### config.mk
export PLATFORM = ihp-sg13g2
export DESIGN_NAME = core_port_arbiter
export DESIGN_NICKNAME = d
export VERILOG_FILES = /design/src/rtl/core_port_pkg.sv /design/src/rtl/core_port_arbiter_rr_pick.sv /design/src/rtl/core_port_arbiter.sv
export SDC_FILE = /design/constraint.sdc
export NUM_CORES = 1
export LEC_CHECK = 0
export ABC_AREA = 1
export BUFFER_PORTS_ARGS = -buffer_cell sg13g2_buf_2
export CORE_MARGIN = 30
export CORE_UTILIZATION = 53
export CTS_BUF_LIST = sg13g2_buf_4 sg13g2_buf_8 sg13g2_buf_16
export CTS_CLUSTER_DIAMETER = 60
export CTS_CLUSTER_SIZE = 4
export DETAILED_ROUTE_END_ITERATION = 7
export HOLD_SLACK_MARGIN = 0.15
export PLACE_DENSITY = 0.92
export SYNTH_ARGS = -nofsm -noshare
export SYNTH_HDL_FRONTEND = slang
export SYNTH_SLANG_ARGS = --single-unit
### constraint.sdc
create_clock -name clk -period 3.4 [get_ports clk]
set_clock_uncertainty 0.05 [all_clocks]
set_input_delay 0.34 -clock clk [delete_from_list [all_inputs] [get_ports clk]]
set_output_delay 0.34 -clock clk [all_outputs]
set_load 0.005 [all_outputs]
### src/rtl/core_port_pkg.sv
// Shared types and constants for the core port arbiter.
// Arbiter FSM states and the default data returned when a core access times out.
package core_port_pkg;

    typedef enum logic [1:0] {ARB_IDLE, ARB_REQ, ARB_WAIT} arb_state_e;

    localparam logic [31:0] ARB_ERR_DATA = 32'hDEADBEEF;

endpackage

### src/rtl/core_port_arbiter_rr_pick.sv
// Round-robin picker: first requester at or above ptr, wrapping around to bit 0.
// The request vector is duplicated so the wrap-around becomes a plain lowest-bit scan.
module rr_pick #(
    parameter int N = 4,
    localparam int IW = (N > 1) ? $clog2(N) : 1
) (
    input  logic [N-1:0]  req,
    input  logic [IW-1:0] ptr,
    output logic [N-1:0]  grant,
    output logic [IW-1:0] idx,
    output logic          any
);

    logic [N-1:0]   mask;
    logic [2*N-1:0] dbl;

    always_comb begin
        for (int i = 0; i < N; i++) begin
            mask[i] = (i >= int'(ptr));
        end
    end

    // Low half holds only candidates at or above ptr; high half holds the wrapped-around ones.
    assign dbl = {req, req & mask};
    assign any = |req;

    always_comb begin : scan
        logic found;
        found = 1'b0;
        grant = '0;
        idx   = '0;
        for (int i = 0; i < 2 * N; i++) begin
            if (dbl[i] && !found) begin
                found        = 1'b1;
                grant[i % N] = 1'b1;
                idx          = IW'(i % N);
            end
        end
    end

endmodule

### src/rtl/core_port_arbiter.sv
// Shares one core port among N_REQ requesters with round-robin grant,
// a single outstanding transaction, response routing and a response timeout.
module core_port_arbiter
    import core_port_pkg::*;
#(
    parameter int              N_REQ    = 4,
    parameter int              AW       = 32,
    parameter int              DW       = 32,
    parameter int              TIMEOUT  = 64,
    parameter logic [DW-1:0]   ERR_DATA = DW'(ARB_ERR_DATA)
) (
    input  logic                       clk,
    input  logic                       rst_n,
    input  logic [N_REQ-1:0]           up_req_valid,
    output logic [N_REQ-1:0]           up_req_ready,
    input  logic [N_REQ*AW-1:0]        up_req_addr,
    output logic [N_REQ-1:0]           up_resp_valid,
    output logic [DW-1:0]              up_resp_data,
    output logic                       up_resp_err,
    output logic                       core_req_valid,
    input  logic                       core_req_ready,
    output logic [AW-1:0]              core_req_addr,
    input  logic                       core_resp_valid,
    input  logic [DW-1:0]              core_resp_data,
    output logic                       busy,
    output logic [$clog2(N_REQ)-1:0]   grant_id
);

    localparam int IW = $clog2(N_REQ);
    localparam int CW = (TIMEOUT > 0) ? $clog2(TIMEOUT + 1) : 1;
    localparam logic [CW-1:0] TO_LAST = (TIMEOUT > 0) ? CW'(TIMEOUT - 1) : '0;
    localparam logic [CW-1:0] CNT_MAX = (TIMEOUT > 0) ? CW'(TIMEOUT) : {CW{1'b1}};

    arb_state_e       state, state_next;
    logic [IW-1:0]    rr_ptr;
    logic [N_REQ-1:0] owner_vec;
    logic [CW-1:0]    cnt;

    logic [N_REQ-1:0] pick_grant;
    logic [IW-1:0]    pick_idx;
    logic             pick_any;

    logic accept;
    logic done_ok;
    logic done_timeout;
    logic timeout_hit;

    rr_pick #(.N(N_REQ)) u_pick (
        .req   (up_req_valid),
        .ptr   (rr_ptr),
        .grant (pick_grant),
        .idx   (pick_idx),
        .any   (pick_any)
    );

    assign timeout_hit = (TIMEOUT != 0) && (cnt == TO_LAST);
    assign busy        = (state != ARB_IDLE);

    always_ff @(posedge clk) begin
        if (!rst_n) begin
            state <= ARB_IDLE;
        end else begin
            state <= state_next;
        end
    end

    always_comb begin
        state_next     = state;
        up_req_ready   = '0;
        core_req_valid = 1'b0;
        accept         = 1'b0;
        done_ok        = 1'b0;
        done_timeout   = 1'b0;
        case (state)
            ARB_IDLE: begin
                if (pick_any) begin
                    up_req_ready = pick_grant;
                    accept       = 1'b1;
                    state_next   = ARB_REQ;
                end
            end
            ARB_REQ: begin
                core_req_valid = 1'b1;
                if (core_req_ready) begin
                    // A response in the handshake cycle completes the transaction immediately.
                    if (core_resp_valid) begin
                        done_ok    = 1'b1;
                        state_next = ARB_IDLE;
                    end else begin
                        state_next = ARB_WAIT;
                    end
                end
            end
            ARB_WAIT: begin
                if (core_resp_valid) begin
                    done_ok    = 1'b1;
                    state_next = ARB_IDLE;
                end else if (timeout_hit) begin
                    done_timeout = 1'b1;
                    state_next   = ARB_IDLE;
                end
            end
            default: begin
                state_next = ARB_IDLE;
            end
        endcase
    end

    always_ff @(posedge clk) begin
        if (!rst_n) begin
            rr_ptr        <= '0;
            grant_id      <= '0;
            owner_vec     <= '0;
            core_req_addr <= '0;
        end else if (accept) begin
            rr_ptr        <= (pick_idx == IW'(N_REQ - 1)) ? '0 : pick_idx + 1'b1;
            grant_id      <= pick_idx;
            owner_vec     <= pick_grant;
            core_req_addr <= up_req_addr[int'(pick_idx) * AW +: AW];
        end
    end

    // Counts cycles spent in WAIT; held at zero while requesting and saturating instead of wrapping.
    always_ff @(posedge clk) begin
        if (!rst_n) begin
            cnt <= '0;
        end else if (state == ARB_REQ) begin
            cnt <= '0;
        end else if (state == ARB_WAIT && cnt != CNT_MAX) begin
            cnt <= cnt + 1'b1;
        end
    end

    always_ff @(posedge clk) begin
        if (!rst_n) begin
            up_resp_valid <= '0;
            up_resp_data  <= '0;
            up_resp_err   <= 1'b0;
        end else begin
            up_resp_valid <= (done_ok || done_timeout) ? owner_vec : '0;
            up_resp_data  <= done_ok ? core_resp_data : (done_timeout ? ERR_DATA : '0);
            up_resp_err   <= done_timeout;
        end
    end

endmodule

# Word level (Yosys, flattened, before mapping)
# Index checks and enable logic that the tools add are counted.
[classes] eq_ne=8 shift=1 reduce_logical=22 n_mux=41 n_lt_le_gt_ge=3 add_sub_neg=2 n_bitwise=2
[ops] operator="$shiftx 128x8->32" count=1
[ops] operator="$mux 32" count=2
[ops] operator="$mux 2" count=12
[ops] operator="$mux 1" count=23
[ops] operator="$logic_and 1x1->1" count=8
[ops] operator="$mux 4" count=2
[ops] operator="$add 7x1->7 const B" count=1
[ops] operator="$eq 7x6->1 const B" count=1
[ops] operator="$logic_not 1->1" count=7
[ops] operator="$ne 7x7->1 const B" count=1
[ops] operator="$pmux 2 s3" count=1
[ops] operator="$and 4x4->4" count=1
[ops] operator="$eq 2x2->1 const B" count=2
[ops] operator="$ge 1x2->1 const A" count=2
[ops] operator="$ne 2x2->1 const B" count=2
[ops] operator="$reduce_or 4->1" count=1
[ops] operator="$ne 3x3->1 const B" count=1
[ops] operator="$reduce_and 3->1" count=1
[ops] operator="$add 2x1->2 const B" count=1
[ops] operator="$eq 2x1->1 const B" count=1
[ops] operator="$ge 2x2->1 const A" count=1
[ops] operator="$logic_not 2->1" count=1
[ops] operator="$pmux 1 s2" count=1
[ops] operator="$reduce_and 2->1" count=1
[ops] operator="4 further kinds" count=4
[totals] output_inout_bits=77 ff_bits=86 wordCells=88 input_bits=168

# Longest topological paths before layout
# Gate-level depths: netlist (run 1).
[depth] ltp_word=26 depth_mapped=16 ltp_nobuf=14

# Modules after synthesis
# A second synthesis (run 1) with hierarchy kept.
[unflattened] cells_unflattened=608 area_unflattened_um2=8747.1
[modules_own_cells] module="core_port_arbiter" cells_each=579 n_inst=1 area_per_inst_um2=8514.9 seq_area_each_um2=4213.0
[modules_own_cells] module="rr_pick" cells_each=29 n_inst=1 area_per_inst_um2=232.2 seq_area_each_um2=0.0

# Least setup slack after synthesis (run 1)
# Ideal clock, no wire load.
[synth_timing] path_kind="input to register" start="input port up_req_valid[0]" end="register core_req_addr[20]" setup_time_ps=123 slack_ps=2019 n_path_buf=2 t_required_ps=3227 arrival_ps=1207 cell_stages=12 path_cell_list="nand2_2 -> nand2_2 -> nand2_2 -> nand3_1 -> buf_8 -> nand3_1 -> nor2_2 -> buf_8 -> nand2_2 -> nand2_1 -> nor2_1 -> nor2_2"
[synth_via] elab_chain_cells=24 elab_cells_between_ends=33 classes_between="shift: 1; mux: 16; bitwise: 1; reduce/logical: 15"
[synth_rtl] item="start: declaration" line_no="core_port_arbiter.sv:14" text="input logic [N_REQ-1:0] up_req_valid,"
[synth_rtl] item="$and 4x4->4" line_no="core_port_arbiter_rr_pick.sv:24" text="assign dbl = {req, req & mask};"
[synth_rtl] item="$mux 1" line_no="core_port_arbiter_rr_pick.sv:33" text="if (dbl[i] && !found) begin"
[synth_rtl] item="$logic_not 1->1" line_no="core_port_arbiter_rr_pick.sv:33"
[synth_rtl] item="$logic_and 1x1->1" line_no="core_port_arbiter_rr_pick.sv:33"
[synth_rtl] item="$mux 1" line_no="core_port_arbiter_rr_pick.sv:33"
[synth_rtl] item="$logic_not 1->1" line_no="core_port_arbiter_rr_pick.sv:33"
[synth_rtl] item="$logic_and 1x1->1" line_no="core_port_arbiter_rr_pick.sv:33"
[synth_rtl] item="$mux 1" line_no="core_port_arbiter_rr_pick.sv:33"
[synth_rtl] item="[8 not listed]"
[synth_rtl] item="$mux 1" line_no="core_port_arbiter_rr_pick.sv:33"
[synth_rtl] item="$logic_not 1->1" line_no="core_port_arbiter_rr_pick.sv:33"
[synth_rtl] item="$logic_and 1x1->1" line_no="core_port_arbiter_rr_pick.sv:33"
[synth_rtl] item="$mux 1" line_no="core_port_arbiter_rr_pick.sv:33"
[synth_rtl] item="$logic_not 1->1" line_no="core_port_arbiter_rr_pick.sv:33"
[synth_rtl] item="$logic_and 1x1->1" line_no="core_port_arbiter_rr_pick.sv:33"
[synth_rtl] item="$mux 2" line_no="core_port_arbiter_rr_pick.sv:33"
[synth_rtl] item="$shiftx 128x8->32" line_no="core_port_arbiter.sv:119" text="core_req_addr <= up_req_addr[int'(pick_idx) * AW +: AW];"
[synth_rtl] item="end signal: assignment" line_no="core_port_arbiter.sv:119"
[synth_rtl] item="end: declaration" line_no="core_port_arbiter.sv:22" text="output logic [AW-1:0] core_req_addr,"
# Several ways; a longest one is shown, not always the timed one.
# A chain may end at the register's enable or synchronous reset.

# Worst setup path in the final report (run 1)
[layout_timing] start="register rr_ptr[1]" end="register core_req_addr[20]"
[layout_via] elab_chain_cells=25 elab_cells_between_ends=33 classes_between="order compare: 3; shift: 1; mux: 14; bitwise: 1; reduce/logical: 14"
[layout_rtl] item="start: declaration" line_no="core_port_arbiter.sv:35" text="logic [IW-1:0] rr_ptr;"
[layout_rtl] item="start signal: assignment" line_no="core_port_arbiter.sv:116" text="rr_ptr <= (pick_idx == IW'(N_REQ - 1)) ? '0 : pick_idx + 1'b1;"
[layout_rtl] item="$ge 1x2->1" line_no="core_port_arbiter_rr_pick.sv:19" text="mask[i] = (i >= int'(ptr));"
[layout_rtl] item="$and 4x4->4 *" line_no="core_port_arbiter_rr_pick.sv:24"
[layout_rtl] item="$mux 1" line_no="core_port_arbiter_rr_pick.sv:33"
[layout_rtl] item="$logic_not 1->1" line_no="core_port_arbiter_rr_pick.sv:33"
[layout_rtl] item="$logic_and 1x1->1" line_no="core_port_arbiter_rr_pick.sv:33"
[layout_rtl] item="$mux 1" line_no="core_port_arbiter_rr_pick.sv:33"
[layout_rtl] item="$logic_not 1->1" line_no="core_port_arbiter_rr_pick.sv:33"
[layout_rtl] item="$logic_and 1x1->1" line_no="core_port_arbiter_rr_pick.sv:33"
[layout_rtl] item="[9 not listed]"
[layout_rtl] item="$mux 1" line_no="core_port_arbiter_rr_pick.sv:33"
[layout_rtl] item="$logic_not 1->1" line_no="core_port_arbiter_rr_pick.sv:33"
[layout_rtl] item="$logic_and 1x1->1" line_no="core_port_arbiter_rr_pick.sv:33"
[layout_rtl] item="$mux 1" line_no="core_port_arbiter_rr_pick.sv:33"
[layout_rtl] item="$logic_not 1->1" line_no="core_port_arbiter_rr_pick.sv:33"
[layout_rtl] item="$logic_and 1x1->1" line_no="core_port_arbiter_rr_pick.sv:33"
[layout_rtl] item="$mux 2 *" line_no="core_port_arbiter_rr_pick.sv:33"
[layout_rtl] item="$shiftx 128x8->32 *" line_no="core_port_arbiter.sv:119"
# Every way passes the cells marked *; elsewhere a longest branch is shown, timed or not.

==> impl_results.md, run 1 <==
* Post-CTS repair timing setup buffer count at 0
* Fin Setup TNS at 0 ps
* GRT overflow at 0
* CTS buffer count at 17
* Wire length of the first global-routing pass at 42,500 um
* Post-route DRC at 0
* Skew-Pair Late Insertion Delay at 450 ps
* Post-layout total power at 3.06 mW
* Slew at the pin with the worst max-slew slack at 342 ps
* Maxcap violations at 0
* Chip Height at 190 um
* Crit Path Max Fanout at 8
* Iteration-0 DRC Markers at 525
* Family with the most delay on the worst path: buffers and inverters
* Number of antenna cells inserted at 0
* Worst endpoint data arrival time at 2520 ps
* Number of clock sinks seen by CTS at 86
* Required time of the critical path at 3680 ps
* Sequential fraction of the synthesis area at 0.468
* Fraction of final layout cells with drive strength greater than 1 at 0.304
* Vias in the first global route at 5,532
* Share of the cycle needed by the critical path after routing at 0.658
* Origin of the critical flop-to-flop path: rr_ptr[1]$_SDFFE_PN0P_
* Total standard cell area after synthesis at 9000 um2
* Final setup violation count at 0
* Total number of placement rows at 34
* Routed WL per cell at 27.0 um
* Die area at 36,200 um2
* Violations in the final reports: fanout limit
* TritonCTS clock tree: done
* HPWL Detailed at 22,400 um
* Slowest cell on crit path: dlygate4sd3_1
* Max VDD drop at 0.00468 V
* Library cell used as clock root buffer: buf_4
* Reg clk slew, reported paths at 40 ps
* Most frequent standard cell in the layout excluding fill and tap cells: buf_2
* Capture endpoint of the worst hold path: core_req_addr[23]$_SDFFE_PN0P_
* RSZ-0062 raised after global routing: no
* Total Wirelength at 29,700 um
* Routability cong. at 0.609
* Cell count of the worst hold path at 5
* Maximum number of pins on one net before global-route repair at 17
* Top Ports at 245
* Antenna-violating nets left at 0
* Unique masters post-synth at 28
* Number of levels the H-tree was split into at 4
* Element type at the critical path end: flip-flop
* FF+latch count, synth at 86
* Nets at 1,260
* Die W at 190 um
* Reg2reg setup slack at 1160 ps
* Clock Path Buffers at 2
* Count of buffering cells on the critical path with inverters included at 4
* Area of all placed cells without fillers at 13,800 um2
* Type of element launching the critical path: flip-flop
* R2R depth at 13
* GRT Resource Usage Total at 0.108
* Placed instance area at 11,700 um2
* PD cells at 221 nW/um2
* Pins over their fanout limit at 1
* Synth warn at 1
* Startpoint of the tightest hold check path: up_req_addr[119]
* Antenna violations before repair at 0
* First-pass iteration count of the detailed router at 5
* Endpoint of the lowest-slack register-to-register path: core_req_addr[20]$_SDFFE_PN0P_
* Leakage Power at 306 nW
* Total number of vias at 5,685
* Slew Limit Fails at 0
* Hold Vio Cnt, Final at 0
* Classification of the worst setup path: reg -> reg
* Count of input and output buffers at 244
* Vias per cell at 5.17
* Synthesized instance count at 650
* # Taps at 0
* Highest-count cells in the layout ignoring fill and taps: buf_2 (244), nand2_1 (215), dfrbpq_1 (86), tiehi (86), dlygate4sd3_1 (83)
* Kind of path behind the tightest hold check: in -> reg
* F_max at 447 MHz
* Max incr delay on CP at 410 ps
* Most used cell along the critical path: buf_1
* Effective utilization at floorplan at 0.539
* Post-Synthesis Mean Instance Area at 13.9 um2
* Ordered cell list for the critical path: nand2_1 -> nand2_1 -> nand4_1 -> nor3_2 -> nor2_2 -> nand2_2 -> buf_1 -> buf_1 -> buf_1 -> a21oi_1 -> dlygate4sd3_1 -> nor2_1 -> nor2_2
* Total core area at 16,700 um2
* Signed area change from the synthesized netlist to the final layout at 53.5%
* Clock period minus worst slack at 2240 ps
* Result of the run: finished, violations left
* Tightest slew margin relative to the limit at 0.863
==> routing by layer <==
layer / global-route usage / up-vias / wire, um
Metal1: - / 2876 / -
Metal2: 0.309 / 2533 / 16900
Metal3: 0.134 / 276 / 10400
Metal4: 0.00919 / 0 / 2430
Metal5: 0 / - / 0
==> layout make-up <==
cell class	instances	area [um2]
clock inverter	10	54.4
tie	86	624
sequential	86	4210
clock buffer	17	740
inverter	58	330
fill	654	2900
timing repair buffer	374	3910
multi-input combinational	469	3940
==> worst register-to-register path, delay by kind of cell, from the launching register on <==
kind | cells | stage delay, ps
flip-flops | 1 | 210
AO/OA/AOI/OAI | 1 | 100
AND/OR/NAND/NOR | 8 | 760
buffers and inverters | 4 | 1010
==> power breakdown <==
part           total (mW)  switching, mW  internal [mW]
Combinational       0.517          0.277          0.239
Sequential           1.48         0.0225           1.45
Clock                1.07          0.340          0.726
==> worst max path at each step <==
stage | to | start | cells past startpoint | slack [ps]
finish | core_req_addr[20]$_SDFFE_PN0P_ | rr_ptr[1]$_SDFFE_PN0P_ | 13 | 1160
global route | core_req_addr[12]$_SDFFE_PN0P_ | rr_ptr[1]$_SDFFE_PN0P_ | 13 | 1040
CTS | core_req_addr[20]$_SDFFE_PN0P_ | rr_ptr[1]$_SDFFE_PN0P_ | 13 | 1270
detailed placement | core_req_addr[23]$_SDFFE_PN0P_ | up_req_valid[0] | 14 | 1410
global placement | core_req_addr[20]$_SDFFE_PN0P_ | up_req_valid[0] | 16 | 1450
floorplan | core_req_addr[20]$_SDFFE_PN0P_ | up_req_valid[0] | 12 | 2020
==> sequential cells by signal, summed over array words and instances (netlist names) <==
signal / flops
grant_id: 2
core_req_addr: 32
cnt: 7
up_resp_err: 1
up_resp_data: 32
rr_ptr: 2
owner_vec: 4
up_resp_valid: 4
state: 2
==> cells in the mapped netlist <==
cell type	instances	area share
nand3_1	13	0.013
nor4_1	2	0.0024
nor2_1	55	0.044
nand2_2	32	0.039
buf_4	7	0.011
inv_1	54	0.033
nand4_1	1	0.0012
nor2b_1	25	0.025
a21oi_1	35	0.035
nor2_2	26	0.031
nand2b_1	2	0.0020
nand2_1	215	0.17
a22oi_1	1	0.0012
inv_4	2	0.0024
o21ai_1	33	0.033
buf_8	9	0.024
dfrbpq_1	86	0.47
inv_2	2	0.0016
buf_16	1	0.0050
nor3_1	9	0.0091
buf_1	13	0.010
xnor2_1	1	0.0016
and2_1	7	0.0071
tiehi	1	0.00081
buf_2	6	0.0060
a21oi_2	10	0.016
nor3_2	1	0.0018
or2_1	1	0.0010
==> cells by family (layout without fill, tap and decap cells) <==
family          count (synthesis)  in the layout  synth area share
simple gates                  389            389             0.351
other cells                     1             86          0.000806
buf+inv                        94            459            0.0931
compound gates                 79             79            0.0858
xor+xnor                        1              1           0.00161
flops                          86             86             0.468
==> metrics by stage <==
| step | std cells | hold slack (ps) | utilization | setup WS, ps |
|---|---|---|---|---|
| detailed placement | 990 | 215 | 0.698 | 1410 |
| finish | 1100 | 158 | 0.826 | 1160 |
| floorplan | 735 | 207 | - | 2020 |
| CTS | 1096 | 151 | 0.823 | 1270 |
| global route | 1100 | 150 | 0.826 | 1040 |
| global placement | 990 | 212 | 0.698 | 1450 |
==> timing repair <==
action,in CTS,in global routing
hold buffers,79,4
resized for setup,0,0
endpoints found under the hold margin,64,4
(Power assumes the default switching activity.)
==> run 2: changes to the inputs <==
--- a/config.mk
+++ b/config.mk
@@ -8,13 +8,13 @@
 export ABC_AREA = 1
 export BUFFER_PORTS_ARGS = -buffer_cell sg13g2_buf_2
 export CORE_MARGIN = 30
-export CORE_UTILIZATION = 53
+export CORE_UTILIZATION = 45
 export CTS_BUF_LIST = sg13g2_buf_4 sg13g2_buf_8 sg13g2_buf_16
 export CTS_CLUSTER_DIAMETER = 60
 export CTS_CLUSTER_SIZE = 4
 export DETAILED_ROUTE_END_ITERATION = 7
 export HOLD_SLACK_MARGIN = 0.15
-export PLACE_DENSITY = 0.92
+export PLACE_DENSITY = 0.83
 export SYNTH_ARGS = -nofsm -noshare
 export SYNTH_HDL_FRONTEND = slang
 export SYNTH_SLANG_ARGS = --single-unit
==> constraint.sdc (replaced) <==
create_clock -name clk -period 1.9 [get_ports clk]
set_clock_uncertainty 0.05 [all_clocks]
set_input_delay 0.19 -clock clk [delete_from_list [all_inputs] [get_ports clk]]
set_output_delay 0.19 -clock clk [all_outputs]
set_load 0.005 [all_outputs]
==> run 2 against run 1 <==
  * The flow still finishes with violations (fanout limit)
  * Register-to-register slack lost 1000 ps
  * Global-route usage shrank 1.5 points
  * Maximum frequency grew 29%
  * Final cell count shrank 0.18%
  * Cell area shrank 0.55%
  * Wire length shrank 4.6%
  * Critical path depth is the same
==> impl_results.md, run 2 (synthesis results as in run 1) <==
* Kind of path behind the tightest hold check: in -> reg
* Type of element launching the critical path: flip-flop
* Final setup violation count at 0 (unchanged)
* CTS buffer count at 17 (unchanged)
* Die area at 40,600 um2 (+12%)
* Antenna violations before repair at 0 (unchanged)
* Max incr delay on CP at 390 ps (-20 ps)
* Total number of vias at 5,491 (-3.4%)
* Post-route DRC at 0 (unchanged)
* Effective utilization at floorplan at 0.456 (-0.0824)
* Nets at 1,258 (-0.16%)
* Number of clock sinks seen by CTS at 86 (unchanged)
* RSZ-0062 raised after global routing: no
* Die W at 201 um (+5.8%)
* Clock Path Buffers at 2 (unchanged)
* Fin Setup TNS at 0 ps (unchanged)
* Power share of the sequential group at 0.489 (+0.006)
* Iteration-0 DRC Markers at 463 (-12%)
* Cell total after placement at 999 (+0.91%)
* Maxcap violations at 0 (unchanged)
* Highest-count cells in the layout ignoring fill and taps: buf_2 (250), nand2_1 (214), dfrbpq_1 (86), tiehi (86), dlygate4sd3_1 (69)
* Area of combinational cells with multiple inputs at 3950 um2 (+0.18%)
* Sw frac at 0.204 (-0.00548)
* Fraction of final layout cells with drive strength greater than 1 at 0.315 (+0.0115)
* Placed instance area at 11,800 um2 (+0.96%)
* F_max at 576 MHz (+29%)
* Area of all placed cells without fillers at 13,700 um2 (-0.55%)
* Max VDD drop at 0.0142 V (+200%)
* TritonCTS clock tree: done
* Slowest cell on crit path: dlygate4sd3_1
* Worst slack, placed at 197 ps (-1210 ps)
* Biggest registers after layout: core_req_addr x32, up_resp_data x32, cnt x7
* GRT overflow at 0 (unchanged)
* Register cell area after layout at 4210 um2 (unchanged)
* Number of fillers in the final layout at 967 (+48%)
* Maximum number of pins on one net before global-route repair at 17 (unchanged)
* Hold Vio Cnt, Final at 0 (unchanged)
* Share of the cycle needed by the critical path after routing at 0.915 (+0.257)
* Utilization after layout at 0.696 (-0.130)
* Result of the run: finished, violations left
* Minimum hold slack at 157 ps (-1.17 ps)
* Length of routed Metal4 wiring at 1780 um (-27%)
* Number of levels the H-tree was split into at 4 (unchanged)
* Cell internal power dissipation at 4.31 mW (+78%)
* Total core area at 19,700 um2 (+18%)
* Final setup margin at 162 ps (-1000 ps)
* Fraction of power consumed by combinational cells at 0.168 (about the same)
* PD cells at 393 nW/um2 (+78%)
* Pins over their fanout limit at 1 (unchanged)
* Violations in the final reports: fanout limit
* Count of input and output buffers at 244 (unchanged)
* Leakage Power at 482 nW (+58%)
* Element type at the critical path end: flip-flop
* Vias in the first global route at 5,428 (-1.9%)
* Chip Height at 201 um (+5.8%)
* # Taps at 0 (unchanged)
* Routed WL per cell at 25.8 um (-4.4%)
* Classification of the worst setup path: reg -> reg
* Vias per cell at 5.00 (-3.2%)
* Switching Power at 1.10 mW (+72%)
* Library cell used as clock root buffer: buf_8
* Number of antenna cells inserted at 0 (unchanged)
* Total number of placement rows at 37 (+8.8%)
* Ordered cell list for the critical path: inv_2 -> nand2_2 -> nand2_2 -> nand2_2 -> nand3_1 -> nand2_2 -> inv_4 -> buf_1 -> nand2_1 -> a21oi_1 -> dlygate4sd3_1 -> nor2_1 -> nor2_1
* HPWL Detailed at 22,400 um (+0.13%)
* Skew-Pair Late Insertion Delay at 290 ps (-160 ps)
* Portion of total power attributed to the clock network at 0.343 (-0.005)
* GRT Resource Usage Total at 0.0923 (-0.0154)
* Required time of the critical path at 2010 ps (-1670 ps)
* First-pass iteration count of the detailed router at 5 (unchanged)
* Tightest slew margin relative to the limit at 0.865 (+0.00153)
* Worst endpoint data arrival time at 1850 ps (-670 ps)
* Detailed-routed wire length on Metal3 at 9990 um (-3.9%)
* Post-layout total power at 5.41 mW (+77%)
* Slew at the pin with the worst max-slew slack at 338 ps (-3.84 ps)
* Signed area change from the synthesized netlist to the final layout at 52.6%
* Slew Limit Fails at 0 (unchanged)
* Non-filler cells in the finished layout at 1,098 (-0.18%)
* Wire length of the first global-routing pass at 40,600 um (-4.3%)
* Clock period minus worst slack at 1740 ps (-498 ps)
* Crit Path Max Fanout at 8 (unchanged)
* Reg clk slew, reported paths at 30 ps (about the same)
* Most used cell along the critical path: nand2_2
* Metal2 wire length at 16,600 um (-1.8%)
* Top Ports at 245 (unchanged)
* Total Wirelength at 28,400 um (-4.6%)
* Antenna-violating nets left at 0 (unchanged)
* Most frequent standard cell in the layout excluding fill and tap cells: buf_2
* Routability cong. at 0.593 (-2.6%)
## run 2: changes by cell type in the layout (fill, tap and decap cells not counted), sizes merged
cell | before | now
buf | 308 | 320
dlygate4sd3 | 83 | 69
## run 2: area by class of cell
type                       count  share of cell area
sequential                    86               0.307
multi-input combinational    469               0.288
timing repair buffer         372               0.278
clock buffer                  17              0.0545
tie                           86              0.0454
inverter                      58              0.0240
clock inverter                10             0.00396
## run 2: power by group through the flow
| stage | Clock, mW | Sequential, mW | Combinational (mW) |
|---|---|---|---|
| after floorplan | 0 | 2.66 | 0.505 |
| after global placement | 0 | 2.66 | 0.790 |
| after detailed placement | 0 | 2.67 | 0.805 |
| after CTS | 1.89 | 2.64 | 0.894 |
| after global routing | 1.96 | 2.65 | 1.01 |
| final | 1.85 | 2.64 | 0.907 |
## run 2: path summary, 6_finish.rpt
kind / cells after the start / startpoint / to / slack [ps]
setup reg to reg: 13 / rr_ptr[0]$_SDFFE_PN0P_ / core_req_addr[1]$_SDFFE_PN0P_ / 160
hold reg to reg: 1 / owner_vec[2]$_SDFFE_PN0P_ / up_resp_valid[2]$_SDFF_PN0_ / 230
hold / removal: 4 / up_req_addr[48] / core_req_addr[16]$_SDFFE_PN0P_ / 160
setup / recovery: 13 / rr_ptr[0]$_SDFFE_PN0P_ / core_req_addr[1]$_SDFFE_PN0P_ / 160
## run 2: critical path, delay by kind of cell (launching register included)
kind / cells / cell delay [ps]
AOI/OAI and AO/OA: 1 / 50
DFF: 1 / 200
buffers and inverters: 4 / 630
and+or+nand+nor: 8 / 690
## run 2: what timing repair did
| item | CTS | global route |
|---|---|---|
| setup buffers | 0 | 3 |
| hold buffers | 69 | 0 |
| hold endpoints to repair | 52 | 0 |
| gates resized for setup | 0 | 3 |
| endpoints found under the setup margin | 0 | 3 |
## run 2: metal layers
| layer | global-route usage | share of wire |
|---|---|---|
| Metal4 | 0.00822 | 0.063 |
| Metal2 | 0.263 | 0.59 |
| Metal3 | 0.116 | 0.35 |
| Metal5 | 0 | 0 |
